**src/rtl/alu_pkg.sv**
```systemverilog
// Shared ALU definitions for the 6502 core datapath.
// Holds the opcode enum used by both the ALU and the CPU control unit,
// plus the datapath width.
package control_signals;

   localparam int ALU_WIDTH = 8;

   // 3-bit opcode; every encoding is currently assigned.
   typedef enum logic [2:0] {
      ALU_ADD          = 3'd0,
      ALU_AND          = 3'd1,
      ALU_OR           = 3'd2,
      ALU_XOR          = 3'd3,
      ALU_SHIFT_LEFT   = 3'd4,
      ALU_SHIFT_RIGHT  = 3'd5,
      ALU_ROTATE_LEFT  = 3'd6,
      ALU_ROTATE_RIGHT = 3'd7
   } alu_op_t;

endpackage

```
**src/rtl/alu_if.sv**
```systemverilog
// ALU operand/result bundle.
// master : control unit side, drives operands/opcode, reads result and flags.
// slave  : ALU side, reads operands/opcode, drives result and flags.
//   carry_in     : adder carry / bit rotated in
//   input_a      : operand A (shift/rotate source)
//   input_b      : operand B
//   invert_b     : bitwise-invert B before use
//   operation    : opcode
//   alu_out      : registered result
//   carry_out, overflow_out, zero_out, negative_out : registered flag candidates
interface alu_if;
   import control_signals::*;

   logic                 carry_in;
   logic [ALU_WIDTH-1:0] input_a;
   logic [ALU_WIDTH-1:0] input_b;
   logic                 invert_b;
   alu_op_t              operation;
   logic [ALU_WIDTH-1:0] alu_out;
   logic                 carry_out;
   logic                 overflow_out;
   logic                 zero_out;
   logic                 negative_out;

   modport master (
      output carry_in, input_a, input_b, invert_b, operation,
      input  alu_out, carry_out, overflow_out, zero_out, negative_out
   );

   modport slave (
      input  carry_in, input_a, input_b, invert_b, operation,
      output alu_out, carry_out, overflow_out, zero_out, negative_out
   );

endinterface

```
**src/rtl/alu_adder.sv**
```systemverilog
// 8-bit combinational ripple-carry adder with carry-out and signed overflow.
//   a, b      : addends (b is already the effective, possibly inverted, operand)
//   carry_in  : carry into bit 0
//   sum       : low 8 bits of a + b + carry_in
//   carry_out : bit 8 of the sum
//   overflow  : two's-complement overflow of the signed addition
module alu_adder
   import control_signals::*;
(
   input  logic [ALU_WIDTH-1:0] a,
   input  logic [ALU_WIDTH-1:0] b,
   input  logic                 carry_in,
   output logic [ALU_WIDTH-1:0] sum,
   output logic                 carry_out,
   output logic                 overflow
);

   logic [ALU_WIDTH:0] carry_chain;

   assign carry_chain[0] = carry_in;

   generate
      for (genvar gi = 0; gi < ALU_WIDTH; gi++) begin : g_bit
         assign sum[gi]           = a[gi] ^ b[gi] ^ carry_chain[gi];
         assign carry_chain[gi+1] = (a[gi] & b[gi]) | (carry_chain[gi] & (a[gi] ^ b[gi]));
      end
   endgenerate

   assign carry_out = carry_chain[ALU_WIDTH];

   // Overflow when both operands share a sign that the result does not.
   assign overflow = (a[ALU_WIDTH-1] == b[ALU_WIDTH-1]) &&
                     (sum[ALU_WIDTH-1] != a[ALU_WIDTH-1]);

endmodule

```
**src/rtl/alu.sv**
```systemverilog
// 8-bit ALU for the 6502 datapath. Combines operand A, optionally inverted
// operand B and carry_in according to the opcode, and registers the result
// and N/Z/C/V flag candidates with one cycle of latency. A new operation is
// accepted every cycle; there is no handshake.
//   clk   : clock, all state updates on the rising edge
//   reset : synchronous active-high, clears result and all flags
//   bus   : operand/result bundle (slave side)
module alu
   import control_signals::*;
(
   input  logic  clk,
   input  logic  reset,
   alu_if.slave  bus
);

   logic [ALU_WIDTH-1:0] b_eff;
   logic [ALU_WIDTH-1:0] add_sum;
   logic                 add_carry;
   logic                 add_overflow;

   logic [ALU_WIDTH-1:0] result_next;
   logic                 carry_next;
   logic                 overflow_next;

   logic [ALU_WIDTH-1:0] result_reg;
   logic                 carry_reg;
   logic                 overflow_reg;
   logic                 zero_reg;
   logic                 negative_reg;

   // SBC is ADD with invert_b=1 and carry_in=1 (two's complement via ~B+1).
   assign b_eff = bus.invert_b ? ~bus.input_b : bus.input_b;

   alu_adder u_adder (
      .a         (bus.input_a),
      .b         (b_eff),
      .carry_in  (bus.carry_in),
      .sum       (add_sum),
      .carry_out (add_carry),
      .overflow  (add_overflow)
   );

   always_comb begin
      result_next   = '0;
      carry_next    = 1'b0;
      overflow_next = 1'b0;
      case (bus.operation)
         ALU_ADD: begin
            result_next   = add_sum;
            carry_next    = add_carry;
            overflow_next = add_overflow;
         end
         ALU_AND: result_next = bus.input_a & b_eff;
         ALU_OR:  result_next = bus.input_a | b_eff;
         ALU_XOR: result_next = bus.input_a ^ b_eff;
         ALU_SHIFT_LEFT: begin
            result_next = {bus.input_a[ALU_WIDTH-2:0], 1'b0};
            carry_next  = bus.input_a[ALU_WIDTH-1];
         end
         ALU_SHIFT_RIGHT: begin
            result_next = {1'b0, bus.input_a[ALU_WIDTH-1:1]};
            carry_next  = bus.input_a[0];
         end
         ALU_ROTATE_LEFT: begin
            result_next = {bus.input_a[ALU_WIDTH-2:0], bus.carry_in};
            carry_next  = bus.input_a[ALU_WIDTH-1];
         end
         ALU_ROTATE_RIGHT: begin
            result_next = {bus.carry_in, bus.input_a[ALU_WIDTH-1:1]};
            carry_next  = bus.input_a[0];
         end
         // Unassigned encodings (none today) yield r=0, so Z=1 below.
         default: begin
            result_next   = '0;
            carry_next    = 1'b0;
            overflow_next = 1'b0;
         end
      endcase
   end

   always_ff @(posedge clk) begin
      if (reset) begin
         result_reg   <= '0;
         carry_reg    <= 1'b0;
         overflow_reg <= 1'b0;
         zero_reg     <= 1'b0;
         negative_reg <= 1'b0;
      end else begin
         result_reg   <= result_next;
         carry_reg    <= carry_next;
         overflow_reg <= overflow_next;
         zero_reg     <= (result_next == '0);
         negative_reg <= result_next[ALU_WIDTH-1];
      end
   end

   assign bus.alu_out      = result_reg;
   assign bus.carry_out    = carry_reg;
   assign bus.overflow_out = overflow_reg;
   assign bus.zero_out     = zero_reg;
   assign bus.negative_out = negative_reg;

endmodule

```
**src/flat_wrapper.sv**
```systemverilog
// flat-port wrapper written by rule: the top's interface ports become plain ports
module alu_flat import control_signals::*;
  (clk, reset, bus_carry_in, bus_input_a, bus_input_b, bus_invert_b, bus_operation, bus_alu_out, bus_carry_out, bus_overflow_out, bus_zero_out, bus_negative_out);
  alu_if bus_i ();
  input  logic clk;
  input  logic reset;
  input wire logic [$bits(bus_i.carry_in)-1:0] bus_carry_in;
  input wire logic [$bits(bus_i.input_a)-1:0] bus_input_a;
  input wire logic [$bits(bus_i.input_b)-1:0] bus_input_b;
  input wire logic [$bits(bus_i.invert_b)-1:0] bus_invert_b;
  input wire logic [$bits(bus_i.operation)-1:0] bus_operation;
  output wire logic [$bits(bus_i.alu_out)-1:0] bus_alu_out;
  output wire logic [$bits(bus_i.carry_out)-1:0] bus_carry_out;
  output wire logic [$bits(bus_i.overflow_out)-1:0] bus_overflow_out;
  output wire logic [$bits(bus_i.zero_out)-1:0] bus_zero_out;
  output wire logic [$bits(bus_i.negative_out)-1:0] bus_negative_out;
  assign bus_i.carry_in = bus_carry_in;
  assign bus_i.input_a = bus_input_a;
  assign bus_i.input_b = bus_input_b;
  assign bus_i.invert_b = bus_invert_b;
  assign bus_i.operation = bus_operation;
  assign bus_alu_out = bus_i.alu_out;
  assign bus_carry_out = bus_i.carry_out;
  assign bus_overflow_out = bus_i.overflow_out;
  assign bus_zero_out = bus_i.zero_out;
  assign bus_negative_out = bus_i.negative_out;
  alu u_core (.clk(clk), .reset(reset), .bus(bus_i));
endmodule
```
**config.mk**
```make
export PLATFORM = asap7
export DESIGN_NAME = alu_flat
export DESIGN_NICKNAME = d
export VERILOG_FILES = /design/src/rtl/alu_pkg.sv /design/src/rtl/alu_if.sv /design/src/rtl/alu_adder.sv /design/src/rtl/alu.sv /design/src/flat_wrapper.sv
export SDC_FILE = /design/constraint.sdc
export NUM_CORES = 1
export LEC_CHECK = 0
export BUFFER_PORTS_ARGS = -buffer_cell BUFx4_ASAP7_75t_R
export CAP_MARGIN = 20
export CORE_MARGIN = 1
export CORE_UTILIZATION = 40
export CORNER = BC
export DETAILED_ROUTE_END_ITERATION = 8
export PLACE_DENSITY_LB_ADDON = 0.3
export SLEW_MARGIN = 20
export SYNTH_ARGS = -nofsm -noshare
export SYNTH_HDL_FRONTEND = slang
export SYNTH_SLANG_ARGS = --single-unit
```
**constraint.sdc**
```tcl
# times in ps, capacitances in fF
create_clock -name clk -period 530 [get_ports clk]
set_input_delay 53 -clock clk [delete_from_list [all_inputs] [get_ports clk]]
set_output_delay 53 -clock clk [all_outputs]
set_load 3 [all_outputs]
```
==> results of run 1 <==
layer usage:
metal,vias up,share of wire (%),wire length [microns]
M1,561,-,-
M2,737,33,120
M3,102,50,184
M4,17,12,43
M5,0,4.7,17
M6,0,0,0
M7,-,0,0
worst max-delay path by stage:
stage                            start                   to  slack [ps]  cells after the start
after detailed placement  bus_invert_b  u_core.bus.zero_out          64                     20
final                     bus_invert_b  u_core.bus.zero_out         100                     20
after CTS                 bus_invert_b  u_core.bus.zero_out         100                     20
after floorplan           bus_invert_b  u_core.bus.zero_out          95                     20
after global placement    bus_invert_b  u_core.bus.zero_out          73                     20
after global routing      bus_invert_b  u_core.bus.zero_out          82                     20
layout make-up:
type                            count  area (sq um)
Inverter                           34         1.662
Clock buffer                        4        0.2916
Tap cell                           48         1.400
Multi-Input combinational cell    102         12.48
Sequential cell                    11         3.208
Fill cell                         236         21.23
Timing Repair Buffer               34         3.470
cell usage after synthesis (3+ instances only):
| library cell | instances | area (sq um) |
|---|---|---|
| AOI21x1 | 6 | 0.6998 |
| FAx1 | 8 | 1.633 |
| AND2x2 | 3 | 0.2624 |
| OR3x4 | 3 | 0.3937 |
| AND3x1 | 9 | 0.7873 |
| OA211x2 | 8 | 0.9331 |
| AO221x1 | 4 | 0.5832 |
| INVx1 | 29 | 1.268 |
| AND4x1 | 6 | 0.6124 |
| NAND2x1 | 6 | 0.5249 |
| NOR2x1 | 13 | 1.137 |
| OA21x2 | 4 | 0.4082 |
| BUFx6f | 3 | 0.4374 |
| AO21x1 | 7 | 0.6124 |
| DFFHQNx1 | 11 | 3.208 |
| OR4x1 | 3 | 0.3062 |
| XOR2x2 | 4 | 0.6415 |
| BUFx8 | 3 | 0.5249 |
state kept, by name, indices dropped and copies added (netlist names):
signal	count
u_core.bus.alu_out	7
u_core.bus.carry_out	1
u_core.bus.negative_out	1
u_core.bus.overflow_out	1
u_core.bus.zero_out	1
logic make-up after synthesis:
| group | count (synthesis) |
|---|---|
| AO/OA/AOI/OAI | 36 |
| XOR/XNOR | 8 |
| adder cells (fa/ha/maj) | 8 |
| buffers and inverters | 43 |
| flip-flops | 11 |
| AND/OR/NAND/NOR | 50 |
where the power goes:
group          internal [mW]  leakage (nW)  switching [mW]
combinational         0.0320          12.1          0.0330
clock                0.00999         0.174         0.00969
sequential            0.0347          1.77        0.000733
total                 0.0767          14.1          0.0434
cells in the final DEF (no fill, tap or decap), types with 4 or more instances in the layout:
| cell type | count |
|---|---|
| AND4x1 | 6 |
| XOR2x2 | 4 |
| BUFx4 | 34 |
| NOR2x1 | 13 |
| AND3x1 | 9 |
| OA211x2 | 8 |
| FAx1 | 8 |
| BUFx2 | 4 |
| NAND2x1 | 6 |
| AO21x1 | 7 |
| INVx1 | 29 |
| AO221x1 | 4 |
| DFFHQNx1 | 11 |
| AOI21x1 | 6 |
| OA21x2 | 4 |
per-stage QoR:
step	hold WS [ps]	setup WS, ps	util (%)
global placement	75.53	73.23	50.80
CTS	43.05	99.82	51.47
floorplan	67.11	94.97	-
finish	43.21	100.4	51.47
global route	42.87	82.38	51.47
detailed placement	75.87	63.60	50.80
==> run_results.csv, run 1 <==
group,metric,value,unit
min_path,hold-path-endpoint,"u_core.bus.alu_out[6]",
synth,async_reset_ff_share,0,%
timing,worst_slew_pin_slew,60.64,ps
drt,vias,1417,
min_path,hp-class,"input port to flip-flop",
timing,max_clock_freq,2328,MHz
job,maxCapViolations,0,
cts,clockBufferDepth,2,
global_routing,grt_util_all_layers,6.158,%
cts,cts_tree,"done",
critical_path,cp_data_required_time,551,ps
drt,vias_per_cell,6.082,
critical_path,crit_family,"adder cells",
cts,cts.clk_slew.worst_paths,14,ps
die,die_h,8.811,microns
timing,period_needed,429.6,ps
layout,diodes,0,
pwr,ir_worst_vdd,0.7140,mV
die,ios,35,
cts,htreeDepth,1,
die,core,43.74,sq um
die,die_area,77.63,sq um
status,outcome,"completed",
critical_path,crit_top_cell,"FAx1",
layout,drive_above_1_share,40.00,%
global_routing,grt_first_pass_wirelength,612,microns
drt,drc,0,
synth,syn-cell-area,18.56,sq um
pwr,p_per_area,5335,nW/um^2
global_routing,use_m3,12.70,%
critical_path,cp-end-kind,"flip-flop",
synth,syn_avg_cell_area,0.1190,sq um
synth,netlist_instances,156,
layout,syn_to_final_growth,21.29,%
timing,relSlewSlack,81.05,%
critical_path,crit_buf_inv,6,
critical_path,cp-start-kind,"input port",
timing,grt_setup_unrepaired,"no",
global_routing,m4_usage,2.129,%
placed_design,dp_hpwl,304.6,microns
critical_path,setup.worst_path.class,"input port to flip-flop",
timing,fin_tns_setup,0,ps
drt,dr.pass1.iters,3,
die,start_util,42.43,%
min_path,min_delay_path_depth,2,
timing,maxSlewViolCount,0,
critical_path,cpPeakStageDelay,34,ps
cts,hold_buffers,0,
critical_path,worstPathMaxFanout,8,
synth,synth-simple-area-share,27.81,%
synth,synth-seq-area-share,17.28,%
drt,drt_iter0_drc,68,
synth,syn-num-nets,187,
cts,cts_resized,0,
global_routing,globalRouteOverflowTotal,0,
synth,yosysUniqueCellTypes,37,
pwr,p_leak,14.09,nW
critical_path,crit_slowest_cell,"FAx1",
timing,hold_viol_final,0,
timing,finalSetupViolations,0,
placed_design,gp_congestion,0.4907,
critical_path,path_cells,"BUFx4 > XOR2x1 > INVx2 > FAx1 > FAx1 > INVx1 > FAx1 > INVx1 > FAx1 > INVx1 > FAx1 > INVx1 > FAx1 > FAx1 > FAx1 > OA21x2 > OA211x2 > AND3x4 > AND4x1 > AND5x2",
layout,fin_area,22.51,sq um
placed_design,postPlaceCellArea,22.22,sq um
drt,ant_nets,0,
synth,synth_comb_area_leader,"simple AND/OR/NAND/NOR gates",
cts,clock_sinks,11,
layout,final_cells,233,
timing,period_share,81.06,%
cts,numCtsBuffers,3,
synth,synthXorXnorAreaFrac,7.148,%
die,die_w,8.811,microns
drt,routedWlPerCell,1.567,microns
cts,postCtsSetupBuffers,0,
synth,synth_seq_cells,11,
layout,finalNetCount,217,
global_routing,grt_max_degree,20,
cts,ctsRootBufferMaster,"BUFx2",
global_routing,grt_pass1_vias,1407,
synth,synth_flop_cell,"DFFHQNx1",
synth,synth_compound_area_share,23.49,%
die,num_rows,24,
critical_path,worst_ep_arrival_time,451,ps
global_routing,m2_usage,12.51,%
global_routing,busiest_layer,"M3",
placed_design,dp.cells,229,
pwr,total_power,120.1,uW
min_path,worstHoldStart,"reset",
synth,yosys_warnings,1,
placed_design,io_buffers,34,
synth,synthAdderAreaFrac,8.798,%
drt,routed_wl,365,microns
No activity file was read; power rests on OpenSTA's default activity.
==> inputs of run 2 (changes only) <==
- ABC_AREA: default -> 1
- clock period: 530 -> 450 ps (I/O delays scaled with it)
==> run 2 against run 1 <==
  * Utilization down 2.1 points
  * Power up 26%
  * Global-route usage down 0.52 points
  * Critical endpoint unchanged
==> run_results.csv, run 2 <==
group,metric,value,unit
timing,max_clock_freq,2595,MHz
synth,ys_top_cells_by_area,"DFFHQNx1, NAND3x1, NOR2x1",
die,die_area,90.69,sq um
synth,netlist_instances,184,
global_routing,globalRouteOverflowTotal,0,
die,die_w,9.523,microns
cts,cts_tree,"done",
critical_path,setup.worst_path.class,"input port to flip-flop",
layout,finalNetCount,247,
critical_path,cp-end-kind,"flip-flop",
drt,routedWlPerCell,1.387,microns
placed_design,io_buffers,34,
die,die_h,9.523,microns
pwr,total_power,150.8,uW
pwr,ir_worst_vdd,0.8083,mV
pwr,p_per_area,5619,nW/um^2
cts,ctsRootBufferMaster,"BUFx2",
critical_path,worstPathMaxFanout,3,
synth,synth-seq-area-share,14.17,%
die,start_util,41.68,%
die,ios,35,
timing,grt_setup_unrepaired,"no",
layout,layout.cells.most_common,"BUFx4",
timing,period_needed,385.3,ps
drt,dr.pass1.iters,2,
timing,hold_viol_final,0,
cts,postCtsSetupBuffers,0,
placed_design,gp_congestion,0.4896,
cts,htreeDepth,1,
drt,vias,1438,
cts,cts.clk_slew.worst_paths,14,ps
synth,async_reset_ff_share,0,%
critical_path,cpPeakStageDelay,45,ps
critical_path,crit_top_cell,"FAx1",
timing,fin_tns_setup,0,ps
timing,worst_slew_pin_slew,53.64,ps
synth,syn_avg_cell_area,0.1231,sq um
timing,period_share,85.62,%
cts,numCtsBuffers,3,
die,num_rows,27,
drt,drc,0,
layout,layout_common_cells,"BUFx4, INVx1, NOR2x1",
cts,hold_buffers,0,
synth,synth_top_area_cell,"DFFHQNx1",
layout,drive_above_1_share,36.28,%
layout,fin_util,49.41,%
synth,yosysUniqueCellTypes,29,
critical_path,path_cells,"BUFx4 > XOR2x2 > INVx2 > FAx1 > FAx1 > INVx1 > FAx1 > INVx1 > FAx1 > INVx1 > FAx1 > INVx1 > FAx1 > FAx1 > FAx1 > NOR2x1 > NOR2x1 > NAND2x1 > NOR2x1 > NAND3x1 > NOR3x2",
synth,synthXorXnorAreaFrac,8.500,%
layout,diodes,0,
cts,cts_resized,0,
layout,fillerInstances,300,
die,core,54.33,sq um
synth,synth_comb_area_leader,"simple AND/OR/NAND/NOR gates",
global_routing,grt_pass1_vias,1409,
drt,ant_nets,0,
synth,synth_flop_cell,"DFFHQNx1",
placed_design,dp_hpwl,342.4,microns
critical_path,worst_ep_arrival_time,412,ps
min_path,hp-class,"input port to flip-flop",
synth,ys_top_cells_by_count,"INVx1, NOR2x1, NAND2x1",
critical_path,cp-start-kind,"input port",
synth,synth-simple-area-share,46.88,%
pwr,p_leak,17.15,nW
layout,multiInputGateArea,16.59,sq um
timing,relSlewSlack,83.24,%
status,outcome,"completed",
synth,yosys_warnings,1,
synth,synthAdderAreaFrac,7.212,%
timing,finalSetupViolations,0,
synth,synth_compound_area_share,10.69,%
synth,synth_seq_cells,11,
synth,syn-num-nets,215,
critical_path,crit_slowest_cell,"FAx1",
cts,clock_sinks,11,
global_routing,grt_first_pass_wirelength,644,microns
layout,largest_register_ffs,7,
critical_path,cp_data_required_time,477,ps
layout,syn_to_final_growth,18.54,%
job,maxCapViolations,0,
layout,seqCellArea,3.208,sq um
drt,drt_iter0_drc,10,
cts,clockBufferDepth,2,
global_routing,grt_util_all_layers,5.633,%
synth,synth.top_cell.area_share,14.17,%
global_routing,grt_max_degree,15,
drt,routed_wl,373,microns
synth,syn-cell-area,22.64,sq um
timing,maxSlewViolCount,0,
drt,vias_per_cell,5.346,
## run 2: cell types whose count changed after synthesis, moves of 6 or more
cell,change
AND4x1,-6
AO21x1,-7
NAND2x1,+18
NAND2x2,+7
NAND3x1,+15
NOR2x1,+14
OA211x2,-7
OAI21x1,+7
## run 2: critical path: cells and delay by family
family                     cells  cell delay (ps)
adders and majority gates      8              179
and+or+nand+nor                6               79
xor gates and xnor gates       1               29
buffers and inverters          6               77
## run 2: cell type report
type                            instances  share of cell area [%]
Inverter                               33                   6.029
Sequential cell                        11                   11.95
Multi-Input combinational cell        132                   61.81
Tap cell                               54                   5.866
Timing Repair Buffer                   35                   13.25
Clock buffer                            4                   1.086
## run 2: stage by stage
stage	hold WS, ps	std cells	setup WS, ps	area (sq um)
3_5_place_dp	68.10	265	23.24	26.55
4_1_cts	35.97	269	61.08	26.84
2_1_floorplan	62.95	184	45.41	22.64
3_3_place_gp	68.05	265	29.80	26.55
5_1_grt	35.32	269	47.78	26.84
6_report	36.00	269	64.70	26.84
## run 2: cell families (layout without fill, tap and decap cells)
logic type,Yosys count,count (layout)
and+or+nand+nor,92,92
buffers and inverters,41,72
AOI/OAI and AO/OA,20,20
xor gates and xnor gates,12,12
DFF,11,11
adders and majority gates,8,8
## run 2: power by group
group | internal, mW | leakage [nW] | total [mW] | switching (mW)
registers | 0.0409 | 1.78 | 0.0416 | 0.000773
logic | 0.0359 | 15.2 | 0.0857 | 0.0498
clock network | 0.0118 | 0.174 | 0.0235 | 0.0117
total | 0.0885 | 17.1 | 0.151 | 0.0623
## run 2: per-layer routing
metal / track usage [%] / wire length [microns] / vias up
M3: 11.64 / 184 / 78
M7: 0 / 0 / -
M5: 1.392 / 10 / 0
M2: 12.22 / 135 / 736
M1: - / - / 606
M6: 0 / 0 / 0
M4: 1.929 / 43 / 18
## run 2: final timing paths
path | from | to | cells past startpoint | slack, ps
min | reset | u_core.bus.alu_out[3] | 2 | 36
max | bus_invert_b | u_core.bus.zero_out | 21 | 65
==> inputs of run 3 (changes only) <==
- SYNTH_HIERARCHICAL: default -> 1
- SYNTH_MINIMUM_KEEP_SIZE: default -> 0
==> run 3 against run 2 <==
  * Power down 0.88%
  * Critical endpoint is now u_core/bus.zero_out
  * Synthesized cell count decreased by 0.54%
  * Combinational power down 0.7%
  * Largest power group unchanged
  * Sequential share of layout area increased by 0.78 points
  * Worst setup slack got worse by 9.8 ps
  * Flip-flop and latch count is the same
==> run_results.csv, run 3 <==
group,metric,value,unit
status,outcome,"completed",
timing,relSlewSlack,79.05,%
drt,routed_wl,323,microns
layout,fillerInstances,284,
layout,multiInputGateArea,14.87,sq um
synth,synth-seq-area-share,15.45,%
die,core,50.04,sq um
critical_path,worst_ep_arrival_time,421,ps
timing,finalWorstSetupSlack,54.89,ps
critical_path,cp-end-kind,"flip-flop",
layout,layout_common_cells,"BUFx4, INVx1, NAND2x1",
timing,maxSlewViolCount,0,
layout,largest_register_ffs,8,
global_routing,grt_util_all_layers,4.928,%
global_routing,grt_first_pass_wirelength,538,microns
placed_design,dp.cells,262,
pwr,p_leak,16.39,nW
synth,yosys_warnings,34,
synth,synth_seq_cells,11,
cts,hold_buffers,0,
pwr,sw_frac_of_total,39.80,%
cts,cts.clk_slew.worst_paths,14,ps
critical_path,cpPeakStageDelay,31,ps
global_routing,grt_max_degree,10,
cts,clockBufferDepth,2,
placed_design,io_buffers,34,
layout,drive_above_1_share,33.64,%
pwr,ir_worst_vdd,0.8186,mV
cts,ctsRootBufferMaster,"BUFx2",
synth,yosysUniqueCellTypes,31,
layout,seqCellArea,3.208,sq um
placed_design,postPlaceCellArea,24.90,sq um
drt,m2_length,144,microns
synth,synth_flop_cell,"DFFHQNx1",
layout,diodes,0,
drt,ant_nets,0,
timing,period_share,87.80,%
drt,dr_wl_m3,143,microns
synth,netlist_instances,183,
critical_path,crit_slowest_cell,"FAx1",
die,die_h,9.204,microns
timing,hold_viol_final,0,
drt,dr.pass1.iters,3,
drt,vias,1346,
drt,drt_iter0_drc,25,
layout,fin_area,25.19,sq um
layout,syn_to_final_growth,21.35,%
global_routing,globalRouteOverflowTotal,0,
synth,syn-cell-area,20.76,sq um
global_routing,grt_pass1_vias,1272,
job,maxCapViolations,0,
drt,drc,0,
synth,syn-num-nets,214,
pwr,p_per_area,5934,nW/um^2
timing,period_needed,395.1,ps
timing,worst_slew_pin_slew,67.05,ps
timing,max_clock_freq,2531,MHz
synth,async_reset_ff_share,0,%
critical_path,cp-start-kind,"input port",
min_path,hp-class,"input port to flip-flop",
critical_path,crit_family,"adder cells",
drt,wl_m4,17,microns
cts,cts_tree,"done",
layout,layout.cells.most_common,"BUFx4",
critical_path,worstPathMaxFanout,4,
pwr,switchingPower,59.51,uW
die,die_area,84.71,sq um
layout,final_cells,266,
pwr,internal_power,89.97,uW
die,start_util,41.49,%
placed_design,gp_congestion,0.4882,
critical_path,cp_data_required_time,476,ps
synth,ys_top_cells_by_count,"INVx1, NAND2x1, NOR2x1",
cts,cts_resized,0,
drt,vias_per_cell,5.060,
synth,synth.top_cell.area_share,15.45,%
synth,syn_avg_cell_area,0.1135,sq um
critical_path,crit_buf_inv,9,
synth,ys_top_cells_by_area,"DFFHQNx1, NAND2x1, NOR2x1",
die,num_rows,26,
placed_design,dp_hpwl,284.3,microns
pwr,seqPwrFrac,27.8,%
timing,grt_setup_unrepaired,"no",
cts,postCtsSetupBuffers,0,
timing,finalSetupViolations,0,
placed_design,preCtsSetupSlack,17.09,ps
die,die_w,9.204,microns
drt,routedWlPerCell,1.214,microns
pwr,p_clk_share,15.2,%
critical_path,setup.worst_path.class,"input port to flip-flop",
pwr,combPwrFrac,56.9,%
cts,numCtsBuffers,3,
die,ios,35,
layout,finalNetCount,246,
pwr,total_power,149.5,uW
cts,clock_sinks,11,
timing,fin_tns_setup,0,ps
cts,htreeDepth,1,
synth,synth_top_area_cell,"DFFHQNx1",
[run 3: path summary, 6_finish.rpt]
path / from / end / cells after the start
min: reset / u_core/bus.alu_out[4] / 2
max: bus_invert_b / u_core/bus.zero_out / 25
[run 3: metal layers]
layer	global-route usage, %	part of all wire (%)	vias to the layer above
M7	0	0	-
M6	0	0	0
M5	2.385	5.6	0
M4	1.569	5.3	18
M3	8.965	44	44
M2	11.20	45	689
M1	-	-	595
[run 3: through the flow]
| step | hold slack [ps] | util [%] |
|---|---|---|
| 5_1_grt | 28.56 | 50.35 |
| 3_3_place_gp | 61.15 | 49.77 |
| 6_report | 28.75 | 50.35 |
| 2_1_floorplan | 41.40 | - |
| 4_1_cts | 28.55 | 50.35 |
| 3_5_place_dp | 60.85 | 49.77 |
[run 3: final cells by class]
type                            count  area share (%)
Timing Repair Buffer               35           14.12
Inverter                           36           6.944
Multi-Input combinational cell    128           59.03
Tap cell                           52           6.019
Clock buffer                        4           1.157
Sequential cell                    11           12.73
[run 3: power groups by stage]
stage                     Sequential [mW]  Combinational (mW)  Clock, mW
final                              0.0416              0.0851     0.0228
after global routing               0.0417              0.0890     0.0238
after CTS                          0.0416              0.0859     0.0231
after detailed placement           0.0428              0.0858          0
after global placement             0.0427              0.0854          0
after floorplan                    0.0427              0.0689          0
[run 3: cells by family (layout without fill, tap and decap cells)]
family	Yosys count	count (layout)	share of synthesized area (%)
compound gates	24	24	14.04
xor+xnor	10	10	7.865
fa+ha+maj	8	8	7.865
buf+inv	44	75	12.92
flops	11	11	15.45
simple gates	86	86	41.85
